**src/rtl/i2c_reg_sequencer.sv**
```systemverilog
// i2c_reg_sequencer
//   Turns a single register-access request into the byte-level command
//   sequence for an I2C master (START / WR / RD / STOP), checks the slave
//   ACKs, and reports one completion pulse with an error code.
//
//   Optional feature macro: I2C_SEQ_REG16_EN
//     defined   -> two register-address bytes (reg_addr[15:8], then [7:0])
//     undefined -> one register-address byte  (reg_addr[7:0] only)
//
// Ports
//   clk, reset        system clock (rising edge), async active-low reset
//   req_*             request handshake and latched request fields
//   rsp_valid/rsp_err one-cycle completion pulse, 00 ok / 01 addr NACK / 10 reg-data NACK
//   rd_data           last byte read, held between requests
//   busy              high from acceptance through the rsp_valid cycle
//   m_*               byte-level I2C master command/status interface
module i2c_reg_sequencer #(
  parameter logic [15:0] I2C_DVSR = 16'd250
) (
  input  logic        clk,
  input  logic        reset,
  input  logic        req_valid,
  output logic        req_ready,
  input  logic        req_rw,
  input  logic [6:0]  slv_addr,
  input  logic [15:0] reg_addr,
  input  logic [7:0]  wr_data,
  output logic        rsp_valid,
  output logic [1:0]  rsp_err,
  output logic [7:0]  rd_data,
  output logic        busy,
  output logic [2:0]  m_cmd,
  output logic [7:0]  m_din,
  output logic        m_wr,
  output logic [15:0] m_dvsr,
  input  logic        m_ready,
  input  logic        m_done_tick,
  input  logic        m_ack,
  input  logic [7:0]  m_dout
);

  localparam logic [2:0] CMD_START = 3'b000;
  localparam logic [2:0] CMD_WR    = 3'b001;
  localparam logic [2:0] CMD_RD    = 3'b010;
  localparam logic [2:0] CMD_STOP  = 3'b011;

  typedef enum logic [2:0] {
    ST_IDLE, ST_ISSUE, ST_WAIT_BUSY, ST_WAIT_RDY, ST_DONE
  } state_t;

  typedef enum logic [3:0] {
    SP_START, SP_ADDR_W, SP_REG_HI, SP_REG_LO, SP_DATA,
    SP_RSTART, SP_ADDR_R, SP_RD, SP_STOP
  } step_t;

  state_t      state_r, state_nxt;
  step_t       step_r, step_nxt, tgt_s;
  logic        load_s;
  logic        rw_r, rw_nxt;
  logic [6:0]  slv_r, slv_nxt;
  logic [7:0]  reg_lo_r, reg_lo_nxt;
  logic [7:0]  wdata_r, wdata_nxt;
  logic [1:0]  err_r, err_nxt;
  logic [7:0]  rd_data_r, rd_data_nxt;
  logic [2:0]  cmd_r, cmd_nxt;
  logic [7:0]  din_r, din_nxt;
`ifdef I2C_SEQ_REG16_EN
  logic [7:0]  reg_hi_r, reg_hi_nxt;
  logic        unused_inputs_s;
  // m_done_tick is only a progress hint; sequencing follows m_ready
  assign unused_inputs_s = m_done_tick;
`else
  logic        unused_inputs_s;
  // upper register byte and m_done_tick carry no function in this build
  assign unused_inputs_s = ^{reg_addr[15:8], m_done_tick};
`endif

  // Master command code for each sequence step
  function automatic logic [2:0] step_cmd(input step_t s);
    case (s)
      SP_START, SP_RSTART: step_cmd = CMD_START;
      SP_RD:               step_cmd = CMD_RD;
      SP_STOP:             step_cmd = CMD_STOP;
      default:             step_cmd = CMD_WR;
    endcase
  endfunction

  // Steps whose slave ACK must be checked
  function automatic logic step_is_wr(input step_t s);
    case (s)
      SP_ADDR_W, SP_REG_HI, SP_REG_LO, SP_DATA, SP_ADDR_R: step_is_wr = 1'b1;
      default:                                             step_is_wr = 1'b0;
    endcase
  endfunction

  // Successor step on the normal (all-ACK) path
  function automatic step_t follow_step(input step_t s, input logic rw);
    case (s)
      SP_START:  follow_step = SP_ADDR_W;
`ifdef I2C_SEQ_REG16_EN
      SP_ADDR_W: follow_step = SP_REG_HI;
`else
      SP_ADDR_W: follow_step = SP_REG_LO;
`endif
      SP_REG_HI: follow_step = SP_REG_LO;
      SP_REG_LO: follow_step = rw ? SP_RSTART : SP_DATA;
      SP_DATA:   follow_step = SP_STOP;
      SP_RSTART: follow_step = SP_ADDR_R;
      SP_ADDR_R: follow_step = SP_RD;
      default:   follow_step = SP_STOP;
    endcase
  endfunction

  // FSM state and sequencing registers
  always_ff @(posedge clk or negedge reset) begin
    if (!reset) begin
      state_r   <= ST_IDLE;
      step_r    <= SP_START;
      rw_r      <= 1'b0;
      slv_r     <= 7'h00;
      reg_lo_r  <= 8'h00;
`ifdef I2C_SEQ_REG16_EN
      reg_hi_r  <= 8'h00;
`endif
      wdata_r   <= 8'h00;
      err_r     <= 2'b00;
      rd_data_r <= 8'h00;
      cmd_r     <= 3'b000;
      din_r     <= 8'h00;
    end else begin
      state_r   <= state_nxt;
      step_r    <= step_nxt;
      rw_r      <= rw_nxt;
      slv_r     <= slv_nxt;
      reg_lo_r  <= reg_lo_nxt;
`ifdef I2C_SEQ_REG16_EN
      reg_hi_r  <= reg_hi_nxt;
`endif
      wdata_r   <= wdata_nxt;
      err_r     <= err_nxt;
      rd_data_r <= rd_data_nxt;
      cmd_r     <= cmd_nxt;
      din_r     <= din_nxt;
    end
  end

  // Next-state, request latching, ACK checking and step selection
  always_comb begin
    state_nxt   = state_r;
    rw_nxt      = rw_r;
    slv_nxt     = slv_r;
    reg_lo_nxt  = reg_lo_r;
`ifdef I2C_SEQ_REG16_EN
    reg_hi_nxt  = reg_hi_r;
`endif
    wdata_nxt   = wdata_r;
    err_nxt     = err_r;
    rd_data_nxt = rd_data_r;
    load_s      = 1'b0;
    tgt_s       = step_r;
    case (state_r)
      ST_IDLE: begin
        if (req_valid) begin
          rw_nxt     = req_rw;
          slv_nxt    = slv_addr;
          reg_lo_nxt = reg_addr[7:0];
`ifdef I2C_SEQ_REG16_EN
          reg_hi_nxt = reg_addr[15:8];
`endif
          wdata_nxt  = wr_data;
          err_nxt    = 2'b00;
          tgt_s      = SP_START;
          load_s     = 1'b1;
          state_nxt  = ST_ISSUE;
        end else begin
          state_nxt  = ST_IDLE;
        end
      end
      ST_ISSUE: begin
        if (m_ready) state_nxt = ST_WAIT_BUSY;
        else         state_nxt = ST_ISSUE;
      end
      ST_WAIT_BUSY: begin
        if (!m_ready) state_nxt = ST_WAIT_RDY;
        else          state_nxt = ST_WAIT_BUSY;
      end
      ST_WAIT_RDY: begin
        if (!m_ready) begin
          state_nxt = ST_WAIT_RDY;
        end else if (step_r == SP_STOP) begin
          state_nxt = ST_DONE;
        end else if (step_is_wr(step_r) && m_ack) begin
          // NACK: abandon the remaining bytes but still release the bus
          err_nxt   = ((step_r == SP_ADDR_W) || (step_r == SP_ADDR_R)) ? 2'b01 : 2'b10;
          tgt_s     = SP_STOP;
          load_s    = 1'b1;
          state_nxt = ST_ISSUE;
        end else begin
          if (step_r == SP_RD) rd_data_nxt = m_dout;
          else                 rd_data_nxt = rd_data_r;
          tgt_s     = follow_step(step_r, rw_r);
          load_s    = 1'b1;
          state_nxt = ST_ISSUE;
        end
      end
      ST_DONE: state_nxt = ST_IDLE;
      default: state_nxt = ST_IDLE;
    endcase
  end

  // Command/data byte for the step being loaded
  always_comb begin
    step_nxt = step_r;
    cmd_nxt  = cmd_r;
    din_nxt  = din_r;
    if (load_s) begin
      step_nxt = tgt_s;
      cmd_nxt  = step_cmd(tgt_s);
      case (tgt_s)
        SP_ADDR_W: din_nxt = {slv_r, 1'b0};
`ifdef I2C_SEQ_REG16_EN
        SP_REG_HI: din_nxt = reg_hi_r;
`endif
        SP_REG_LO: din_nxt = reg_lo_r;
        SP_DATA:   din_nxt = wdata_r;
        SP_ADDR_R: din_nxt = {slv_r, 1'b1};
        SP_RD:     din_nxt = 8'h01;  // master NACKs the single read byte
        default:   din_nxt = 8'h00;
      endcase
    end else begin
      step_nxt = step_r;
      cmd_nxt  = cmd_r;
      din_nxt  = din_r;
    end
  end

  // m_wr fires in the ISSUE cycle the master is ready, so it is gated by m_ready
  assign m_wr      = (state_r == ST_ISSUE) && m_ready;
  assign m_cmd     = cmd_r;
  assign m_din     = din_r;
  assign m_dvsr    = I2C_DVSR;
  assign req_ready = (state_r == ST_IDLE);
  assign busy      = (state_r != ST_IDLE);
  assign rsp_valid = (state_r == ST_DONE);
  assign rsp_err   = err_r;
  assign rd_data   = rd_data_r;

endmodule

```
**config.mk**
```make
export PLATFORM = ihp-sg13g2
export DESIGN_NAME = i2c_reg_sequencer
export DESIGN_NICKNAME = d
export VERILOG_FILES = /design/src/rtl/i2c_reg_sequencer.sv
export SDC_FILE = /design/constraint.sdc
export NUM_CORES = 1
export LEC_CHECK = 0
export BUFFER_PORTS_ARGS = -buffer_cell sg13g2_buf_2
export CELL_PAD_IN_SITES_DETAIL_PLACEMENT = 1
export CELL_PAD_IN_SITES_GLOBAL_PLACEMENT = 1
export CORE_UTILIZATION = 42
export CTS_CLUSTER_DIAMETER = 60
export DETAILED_ROUTE_END_ITERATION = 8
export HOLD_SLACK_MARGIN = 0.03
export PLACE_DENSITY = 0.9
export SLEW_MARGIN = 20
export SYNTH_ARGS = -nofsm -noshare
export SYNTH_HDL_FRONTEND = slang
export SYNTH_SLANG_ARGS = --single-unit
```
**constraint.sdc**
```tcl
create_clock -name clk -period 1.5 [get_ports clk]
set_input_delay 0.15 -clock clk [delete_from_list [all_inputs] [get_ports clk]]
set_output_delay 0.15 -clock clk [all_outputs]
set_load 0.1 [all_outputs]
```
# Word level (Yosys, flattened, before mapping)
# Cells that the tools add are included.
# totals
reg_bits	52
output_inout_bits	41
# classes
n_eq_ne	23
muxes	29
n_bitwise	2
reduce_logical	14
# ops
op	n
8-bit one-hot mux with 5 select lines	1
4-bit by 3-bit equality test with 1-bit output (second input constant)	8
4-bit one-hot mux with 5 select lines	1
4-bit two-way mux	4
4-bit by 2-bit equality test with 1-bit output (second input constant)	3
2-bit two-way mux	6
3-bit one-hot mux with 4 select lines	1
1-bit two-way mux	10
5-bit AND reduction	2
4-bit by 1-bit equality test with 1-bit output (second input constant)	2
4-bit equality test (second input constant)	2
4-bit logical NOT	2
2-bit inequality test (second input constant)	4
4-bit one-hot mux with 2 select lines	1
3-bit by 2-bit equality test with 1-bit output (second input constant)	2
3-bit two-way mux	2
2-bit one-hot mux with 3 select lines	1
5-bit OR reduction	1
2-bit one-hot mux with 2 select lines	1
2-bit OR reduction	2
3-bit by 1-bit equality test with 1-bit output (second input constant)	1
3-bit equality test (second input constant)	1
3-bit logical NOT	1
3-bit nonzero test	1
6 further kinds	8

# Longest topological paths before layout
# Gate-level depths: netlist (run 1).
# logic_depth
depth_word	14
depth_mapped	10

# Worst setup path after synthesis (run 1)
# No wires, ideal clock.
# synth_timing
path_type	reg-to-output
from	reg state_r[1]
to	out req_ready
t_arrival_ps	1378
required_ps	1350
setup_slack_ps	-28
path_stages_with_launch	5
n_path_buf	1
cell_sequence	dfrbpq_1 buf_8 nor2_1 nand2b_1 inv_1
# synth_via
elab_chain_len	1
# synth_rtl
item	line_no	source
start: declaration	56	state_t state_r, state_nxt;
start signal: assignment	131	state_r <= state_nxt;
3-bit logical NOT	242	assign req_ready = (state_r == ST_IDLE);
end: declaration	23	output logic req_ready,
# No other way between the ends.

# Final worst setup path (run 1)
# layout_timing
from	reg step_r[0]
to	reg din_r[6], in the netlist m_din[6]
# layout_via
elab_chain_len	13
# layout_rtl
item	line_no	source
start: declaration	57	step_t step_r, step_nxt, tgt_s;
start signal: assignment	132	step_r <= step_nxt;
4-bit by 1-bit equality test with 1-bit output (tied with other cells)	90, 98	
5-bit OR reduction	90	case (s)
1-bit two-way mux	90	
1-bit two-way mux	190	end else if (step_r == SP_STOP) begin
1-bit two-way mux	188	if (!m_ready) begin
1-bit two-way mux	161	case (state_r)
1-bit logical AND	192	end else if (step_is_wr(step_r) && m_ack) begin
4-bit two-way mux	192	
4-bit two-way mux	190	
4-bit two-way mux	188	
4-bit one-hot mux with 2 select lines	161	
4-bit by 3-bit equality test with 1-bit output (tied with other cells)	219	case (tgt_s)
8-bit one-hot mux with 5 select lines	219	
end signal: assignment	143	din_r <= din_nxt;
end: declaration	66	logic [7:0] din_r, din_nxt;
# Parallel ways exist; a longest one is shown, timed or not. The select of a mux whose other input is x is not followed.
# A chain may end at the register's enable or synchronous reset.

==> impl_results.md, run 1 <==
- Status: completed
- Clk sink count: 51
- DIE WIDTH: between 100 and 150 µm
- CP Depth: 7
- Static leakage: 319 nW
- IO Count: 87
- Post-route ant nets: 0
- Worst path arrival time: 1580 ps
- Final worst path period share: between 90 and 100%
- Rel. slew slack: about 90%
- Via-to-Cell Ratio: 5.85
- R2r worst-path depth: 7
- 1st-iter DRT viols: 151
- VDD IR-drop max: between 6000 and 7000 µV
- Min Tclk post-route: 1480 ps
- Area Growth Syn to Fin: 18.3%
- DR WL/cell: 27.9 µm
- CP max stage cell: dfrbpq_2
- Seq/Total Area, Yosys: 52.4%
- Most used routing layer: Metal2
- Power Total: approximately 5.6 mW
- DP HPWL: 7.72 mm
- Final setup viols: 0
- Critical path buffers and inverters: 0
- FF-to-FF setup slack: ~21 ps
- Metal2 Use GR: between 10% and 20%
- Commonest non-fill, non-tap cells in the layout: 66 x buf_2, 46 x dfrbpq_1, 34 x mux2_1, 34 x buf_1, 27 x inv_1
- Number of global-route vias before repair: 2174
- Worst path most repeated cell: a22oi_1
- Sw Share: 34.9%
- Share of layout cells above drive strength 1: 30.4%
- Yosys warns: 1
- Final Hold Viols: 0
- Max stage delay on crit path: around 230 ps
- Core Region: 10800 µm²
- Clk slew on worst S/H paths: 50 ps
- Tot GR Track Use: 6.55%
- Post-layout utilization of the core: between 50% and 60%
- Worst-margin pin slew: 238 ps
- Vias: 2058
- Int Pwr: 3.64 mW
- Power share of the clock group: 9.4%
- Final net count: 395
- Grt Metal3 use: 9.71%
- Max Cap Viol: 0
- Distinct cells, synth: 38
- Skew-Pair Late Insertion Delay: 240 ps
- #FFs+latches synth: 51
- Fmax: around 0.68 GHz
- Slew Viols, Final: 0
- Sw power: between 1.5 and 2 mW
- Fin Hold WS: just over 100 ps
- Worst-path fanout max: 7
- Num CTS Buffers: 9
- Mapped cell area: 4770 µm²
- Syn Inst Count: 246
- DRC: 0
- Worst hold path type: in2reg
- First-pass GRT wire length: 14.5 mm
- Critical path class: reg2reg
- Max-fanout violation count: 0
- Metal4 GRT Util: 0.163%
- First-pass DRT Iterations: 4
- RSZ-0062 raised after global routing: true
- Startpoint of the worst-slack reg-to-reg timing path: step_r[0]
- N_taps: 0
- Crit start category: flop
- CTS tree: built
- Clk buf depth: 2
- Worst reg2reg path endpoint: m_din[6]
- Initial antenna violation count: 0
- GR Overflow Total: 0
- CP endpoint kind: flop
- Sequential power share: 50.4%
- Post-synthesis area per instance: ~19 µm²
- Htree depth: 3
- Placer Congestion: 0.490
- Most common library cell in the layout ignoring fill and taps: buf_2
- Final wirelength: 9.82 mm
- IO Port Bufs: 60
- PwrDens: approximately 990 nW/µm²
- Dpl cell area: 5320 µm²
- Largest net degree at the start of global routing: 9
- Ant diodes: 0
- Total die area: around 20000 µm²
- Design Area, Final: 5640 µm²
- Comb power frac: 40.2%
- Critical Path Sink: m_din[6]
- Crit-path leading delay family: simple AND/OR/NAND/NOR gates
- CTS Root Cell: buf_4
- WP data required: roughly 1600 ps
- Worst-path cell chain: nor3_2 > nand3b_1 > a22oi_1 > and2_2 > and3_2 > a221oi_1 > a22oi_1
- Worst clock skew: around 7.4 ps
- Starting Density: 44.0%
- Die Ht: 142 µm
- # rows: 27
- Setup crit start: step_r[0]
[logic make-up (layout without fill, tap and decap cells)]
| kind of cell | count (synthesis) | in the layout | synth area share [%] |
|---|---|---|---|
| AO/OA/AOI/OAI | 40 | 40 | 9.27 |
| XOR/XNOR | 1 | 1 | 0.304 |
| buffers and inverters | 50 | 141 | 10.0 |
| flip-flops | 51 | 51 | 52.4 |
| multiplexers | 34 | 34 | 12.9 |
| other | 2 | 17 | 0.304 |
| AND/OR/NAND/NOR | 68 | 68 | 14.8 |
[flip-flops by register name, indices dropped and copies added (netlist names)]
name / count
step_r: 4
rd_data: 8
rw_r: 1
rsp_err: 2
state_r: 3
m_cmd: 2
wdata_r: 8
reg_lo_r: 8
slv_r: 7
m_din: 8
[per-stage QoR]
stage | instances | worst slack (ps) | TNS, ps
floorplan | 261 | 66.6 | 0
global placement | 324 | 88.6 | 0
detailed placement | 324 | -16.2 | -16.2
CTS | 342 | 0.836 | 0
global route | 352 | -46.2 | -178
finish | 352 | 20.8 | 0
[synth_stat cells]
cell	instances	area share (%)
nor2_1	9	1.4
or2_2	1	0.23
nand2_1	9	1.4
dfrbpq_1	51	52
nor4_1	1	0.23
o21ai_1	8	1.5
nor3_1	1	0.19
mux2_1	34	13
nor4_2	4	1.8
a21oi_1	6	1.1
nor2b_2	2	0.53
a221oi_1	8	2.4
buf_16	3	2.9
and4_1	1	0.30
and2_1	3	0.57
buf_2	1	0.19
or4_2	1	0.34
nand3b_1	1	0.27
or3_1	1	0.27
a22oi_1	16	3.6
nand2b_1	5	0.95
nand2_2	3	0.69
a21o_1	2	0.53
buf_1	20	3.0
inv_1	23	2.6
or2_1	10	1.9
nand2b_2	1	0.30
nor2b_1	5	0.95
tielo	1	0.15
nor2_2	1	0.23
xor2_1	1	0.30
and2_2	2	0.46
tiehi	1	0.15
buf_8	2	0.99
buf_4	1	0.30
nor3_2	2	0.69
and3_1	2	0.53
nand3_1	3	0.57
[metal layers]
layer | part of all wire, % | wire length (µm)
Metal5 | 0 | 0
Metal2 | 56 | 5450
Metal3 | 42 | 4170
Metal4 | 2.0 | 195
[power groups by stage]
stage / combinational, mW / clock (mW) / sequential, mW
final: 2.25 / 0.526 / 2.82
after global routing: 2.41 / 0.582 / 2.87
after CTS: 2.15 / 0.537 / 2.81
after detailed placement: 2.12 / 0 / 2.84
after global placement: 2.05 / 0 / 2.82
after floorplan: 1.27 / 0 / 3.27
[layout make-up]
class,count,area (µm²)
Clock buffer,9,131
Fill cell,733,5190
Tie cell,17,123
Clock inverter,5,27.2
Timing Repair Buffer,104,922
Sequential cell,51,2510
Multi-Input combinational cell,143,1800
Inverter,23,127
[worst min path at each step]
| stage | slack, ps | cells after the start | to | startpoint |
|---|---|---|---|---|
| finish | 100 | 2 | reg_lo_r[6] | reg_addr[6] |
| global route | 80 | 2 | slv_r[2] | slv_addr[2] |
| CTS | 90 | 2 | slv_r[3] | slv_addr[3] |
| detailed placement | 290 | 2 | m_din[3] | m_din[3] |
| global placement | 290 | 2 | m_din[1] | m_din[1] |
| floorplan | 250 | 0 | m_cmd[0] | reset |
[what timing repair did]
action | in CTS | in global routing
hold buffers | 0 | 0
cloned | 0 | 0
setup endpoints to repair | 1 | 9
resized for setup | 2 | 13
pin swaps | 3 | 11
setup buffers | 4 | 10
Note: power is estimated with default switching activity, not from simulation.
==> inputs of run 2 (changes only) <==
Settings changed: CELL_PAD_IN_SITES_DETAIL_PLACEMENT 1 to unset, CELL_PAD_IN_SITES_GLOBAL_PLACEMENT 1 to unset, CORE_UTILIZATION 42 to 52, PLACE_DENSITY 0.9 to 0.89.
==> impl_results.md, run 2 (same netlist as run 1, synthesis figures left out) <==
- Status: finished, violations left
- Failing checks: negative setup slack
- Final wirelength: 9.16 mm
- Clk sink count: 51
- Crit-path leading delay family: simple AND/OR/NAND/NOR gates
- Hold_buf cts: 0
- DIE WIDTH: 131 µm
- Hold depth: 2
- Tot GR Track Use: 7.14%
- Worst-path fanout max: 7
- VDD IR-drop max: 7390 µV
- Worst-margin pin slew: around 400 ps
- Fmax: 0.665 GHz
- Vias: 2080
- Critical path buffers and inverters: 2
- IO Count: 87
- N_taps: 0
- Core Region: 8620 µm²
- Slew Viols, Final: 0
- GR Overflow Total: 0
- Critical path class: reg2reg
- DP HPWL: roughly 7.1 mm
- # rows: 24
- Worst hold path type: in2reg
- R2r worst-path depth: 9
- Number of global-route vias before repair: about 2100
- Starting Density: a little under three fifths
- Worst path arrival time: 1600 ps
- Static leakage: approximately 230 nW
- Worst-path cell chain: nand2b_2 > nor3_2 > buf_2 > and3_1 > nor2_1 > nor4_2 > buf_4 > a221oi_1 > a22oi_1
- Placer Congestion: 0.514
- Design Area, Final: 5570 µm²
- Fin Hold WS: 101 ps
- Hold_sp: req_rw
- Final net count: ~390
- Final worst path period share: 100%
- Clk buf depth: 2
- Post-route ant nets: 0
- Share of layout cells above drive strength 1: 29.6%
- Fin worst setup slack: -3.15 ps
- First-pass GRT wire length: 13.6 mm
- Max Cap Viol: 0
- PwrDens: 994 nW/µm²
- Max-fanout violation count: 0
- CP endpoint kind: flop
- Via-to-Cell Ratio: 6.03
- Area Growth Syn to Fin: 16.7%
- IO Port Bufs: 60
- Dpl cell area: 5310 µm²
- Place WS: 17.6 ps
- Setup TNS: -3.15 ps
- Largest net degree at the start of global routing: 9
- RSZ-0062 raised after global routing: true
- Min Tclk post-route: 1500 ps
- Die Ht: 131 µm
- Initial antenna violation count: 0
- Rel. slew slack: 84.1%
- Setup crit start: state_r[2]
- First-pass DRT Iterations: 4
- Final setup viols: 1
- Ant diodes: 0
- FF-to-FF setup slack: -3 ps
- Most common library cell in the layout ignoring fill and taps: buf_2
- Worst clock skew: 9.87 ps
- Htree depth: 3
- Startpoint of the worst-slack reg-to-reg timing path: state_r[2]
- CTS tree: built
- Total die area: 17100 µm²
- DRC: 0
- 1st-iter DRT viols: 182
- Hold Path Sink: rw_r
- Commonest non-fill, non-tap cells in the layout: 62 x buf_2, 45 x dfrbpq_1, 34 x mux2_1
- Num CTS Buffers: 9
- CP max stage cell: dfrbpq_2
- Crit start category: flop
- Final Hold Viols: 0
- CTS Root Cell: buf_4
- Clk slew on worst S/H paths: 50 ps
- Skew-Pair Late Insertion Delay: 230 ps
- DR WL/cell: 26.5 µm
- WP data required: approximately 1600 ps
- Max stage delay on crit path: 230 ps
- Worst reg2reg path endpoint: m_din[1]
-- run 2: cell count changes in the layout (fill, tap and decap cells not counted) --
cell and delta:
nand2b_1 +1, nor2_2 +1, a21oi_1 +1, nor2_1 -1, nand2b_2 -1, nor4_1 +1
buf_2 -4, dfrbpq_1 -1, nor4_2 -1, a21oi_2 -1, dfrbpq_2 +1, buf_1 -3
-- run 2: how the worst max path moves through the flow --
stage	end	slack, ps	cells past startpoint
CTS	m_din[1]	1	8
global placement	m_din[6]	50	7
global route	m_din[1]	-70	9
floorplan	m_wr	70	2
detailed placement	m_din[1]	20	8
finish	m_din[1]	-3	9
-- run 2: repair_timing --
item | 4_1_cts | 5_1_grt
pin swaps | 2 | 7
endpoints found under the setup margin | 2 | 9
resized for setup | 0 | 11
hold endpoints to repair | 0 | 0
setup buffers | 1 | 8
-- run 2: per-stage QoR --
step	total power, mW	cells	utilization, %
after floorplan	4.53	261	-
final	5.53	345	64.6
after global routing	5.77	345	64.6
after CTS	5.45	337	63.6
after detailed placement	4.92	322	61.6
after global placement	4.85	322	61.6
-- run 2: where the power goes --
group | switching, mW | total [mW] | internal (mW)
clock network | 0.287 | 0.518 | 0.231
logic | 1.39 | 2.18 | 0.795
registers | 0.240 | 2.84 | 2.59
-- run 2: final cells by class --
class / instances / area, µm²
Clock inverter: 5 / 27.2
Clock buffer: 9 / 131
Tie cell: 17 / 123
Inverter: 23 / 127
Fill cell: 399 / 3060
Timing Repair Buffer: 97 / 864
Multi-Input combinational cell: 143 / 1790
Sequential cell: 51 / 2510
-- run 2: metal layers --
| layer | routed length [µm] | vias up | track usage, % |
|---|---|---|---|
| Metal2 | 4730 | 939 | 18.7 |
| Metal5 | 20 | - | 0 |
| Metal4 | 458 | 4 | 0.136 |
| Metal3 | 3940 | 87 | 10.8 |
| Metal1 | - | 1050 | - |
-- run 2: worst reg2reg max path, stage by stage (launching register included) --
cell,delay [ps]
dfrbpq_2,230
nand2b_2,150
nor3_2,160
buf_2,130
and3_1,140
nor2_1,90
nor4_2,150
buf_4,150
a221oi_1,80
a22oi_1,100
==> inputs of run 3 (changes only) <==
Settings changed: BUFFER_PORTS_ARGS -buffer_cell sg13g2_buf_2 to -buffer_cell sg13g2_buf_4.
==> impl_results.md, run 3 (same netlist as run 1, synthesis figures left out) <==
- VDD IR-drop max: 5950 µV
- Die Ht: 131 µm
- Status: completed
- Worst-path cell chain: nor3_2 > nand3b_1 > nand3_1 > buf_1 > and4_1 > a22oi_1 > buf_4 > or2_2 > a22oi_1
- Share of layout cells above drive strength 1: 29.8%
- Fin Hold WS: 105 ps
- Ant diodes: 0
- Most common library cell in the layout ignoring fill and taps: buf_4
- Comb power frac: approximately two fifths
- Clk slew on worst S/H paths: 50 ps
- Area Growth Syn to Fin: 24.8%
- Fill cells: 386
- Worst path most repeated cell: a22oi_1
- Rel. slew slack: between 80 and 90%
- Worst path arrival time: 1570 ps
- Worst-path fanout max: 7
- Final worst path period share: between 90% and 100%
- Final net count: 395
- # rows: 24
- Post-route ant nets: 0
- Max-fanout violation count: 0
- CP max stage cell: dfrbpq_2
- Final Hold Viols: 0
- Total die area: 17100 µm²
- Slew Viols, Final: 0
- Final wirelength: between 9 and 10 mm
- CP endpoint kind: flop
- Crit start category: flop
- Fmax: 0.681 GHz
- Worst hold path type: in2reg
- Min Tclk post-route: 1470 ps
- First-pass DRT Iterations: 4
- Skew-Pair Late Insertion Delay: approximately 230 ps
- Metal3 wire len: 4.19 mm
- First-pass GRT wire length: ~14 mm
- Dpl cell area: 5600 µm²
- Largest net degree at the start of global routing: 9
- GR Overflow Total: 0
- Max stage delay on crit path: 230 ps
- Sw power: between 1.5 and 2 mW
- PwrDens: around 960 nW/µm²
- Post-layout utilization of the core: between 60% and 70%
- Vias: approximately 2100
- Power Total: 5.69 mW
- IO Count: 87
- N_taps: 0
- DR WL/cell: 27.1 µm
- Final setup viols: 0
- Design Area, Final: 5950 µm²
- Max Cap Viol: 0
- DP HPWL: between 7 and 8 mm
- Int Pwr: 3.74 mW
- WP data required: ~1600 ps
- WL Metal2: 4.91 mm
- Num CTS Buffers: 9
- Sequential power share: approximately half
- Sw Share: 34.2%
- CTS Root Cell: buf_4
- Static leakage: 215 nW
- DRC: 0
- Htree depth: 3
- Clk sink count: 51
- 1st-iter DRT viols: 159
- Commonest non-fill, non-tap cells in the layout: 71 x buf_4, 45 x dfrbpq_1, 35 x buf_1
- Initial antenna violation count: 0
- Core Region: 8620 µm²
- Starting Density: 55.3%
- Number of global-route vias before repair: 2106
- Metal4 wire length: roughly 460 µm
- Via-to-Cell Ratio: 6.07
- IO Port Bufs: 60
- Placer Congestion: 0.514
- Worst clock skew: 6.56 ps
- Power share of the clock group: 9.3%
- DIE WIDTH: 131 µm
- Clk buf depth: 2
- Worst-margin pin slew: approximately 380 ps
- CTS tree: built
- Critical path class: reg2reg
- Tot GR Track Use: approximately 7.4%
- Hold_buf cts: 0
run 3: what timing repair did:
item	CTS	global route
resized for setup	1	10
setup buffers	2	19
pin swaps	2	8
endpoints found under the setup margin	7	9
run 3: worst paths after layout:
kind	startpoint	to	slack, ps	depth (start not counted)
min	req_rw	rw_r	100	2
min in group asynchronous	reset	state_r[2]	130	1
max reg2reg	step_r[2]	m_din[6]	30	9
min reg2reg	m_din[0]	m_din[0]	300	2
max	step_r[2]	m_din[6]	30	9
max in group asynchronous	reset	wdata_r[6]	860	3
run 3: metal layers:
metal	part of all wire [%]	vias to the layer above	GRT usage [%]
Metal2	51	985	18.7
Metal3	44	89	11.7
Metal5	0	-	0
Metal1	-	1063	-
Metal4	4.8	0	0.109
run 3: final cells by class:
type | instances | area (µm²) | share of cell area (%)
flip-flops and latches | 51 | 2510 | 42.2
clock buffers | 9 | 131 | 2.20
repair buffers | 104 | 1250 | 21.0
multi-input cells | 143 | 1790 | 30.0
inverters | 23 | 127 | 2.13
tie cells | 17 | 123 | 2.07
clock inverters | 5 | 27.2 | 0.457
run 3: power groups by stage:
stage	logic [mW]	clock network [mW]	registers, mW
after global routing	2.47	0.584	2.88
final	2.33	0.529	2.83
after detailed placement	2.17	0	2.86
after global placement	2.11	0	2.84
after floorplan	1.27	0	3.27
after CTS	2.19	0.544	2.83
run 3: worst max-delay path: cells and delay by family (launching register included):
family          cells  cell delay (ps)
buf+inv             2              240
simple gates        5              690
flops               1              230
compound gates      2              180
run 3: metrics by stage:
step	cells	setup WS [ps]	setup TNS (ps)
finish	352	30.9	0
global route	352	-66.3	-457
CTS	333	13.7	0
detailed placement	317	-23.7	-31.3
global placement	317	65.3	0
floorplan	261	66.6	0
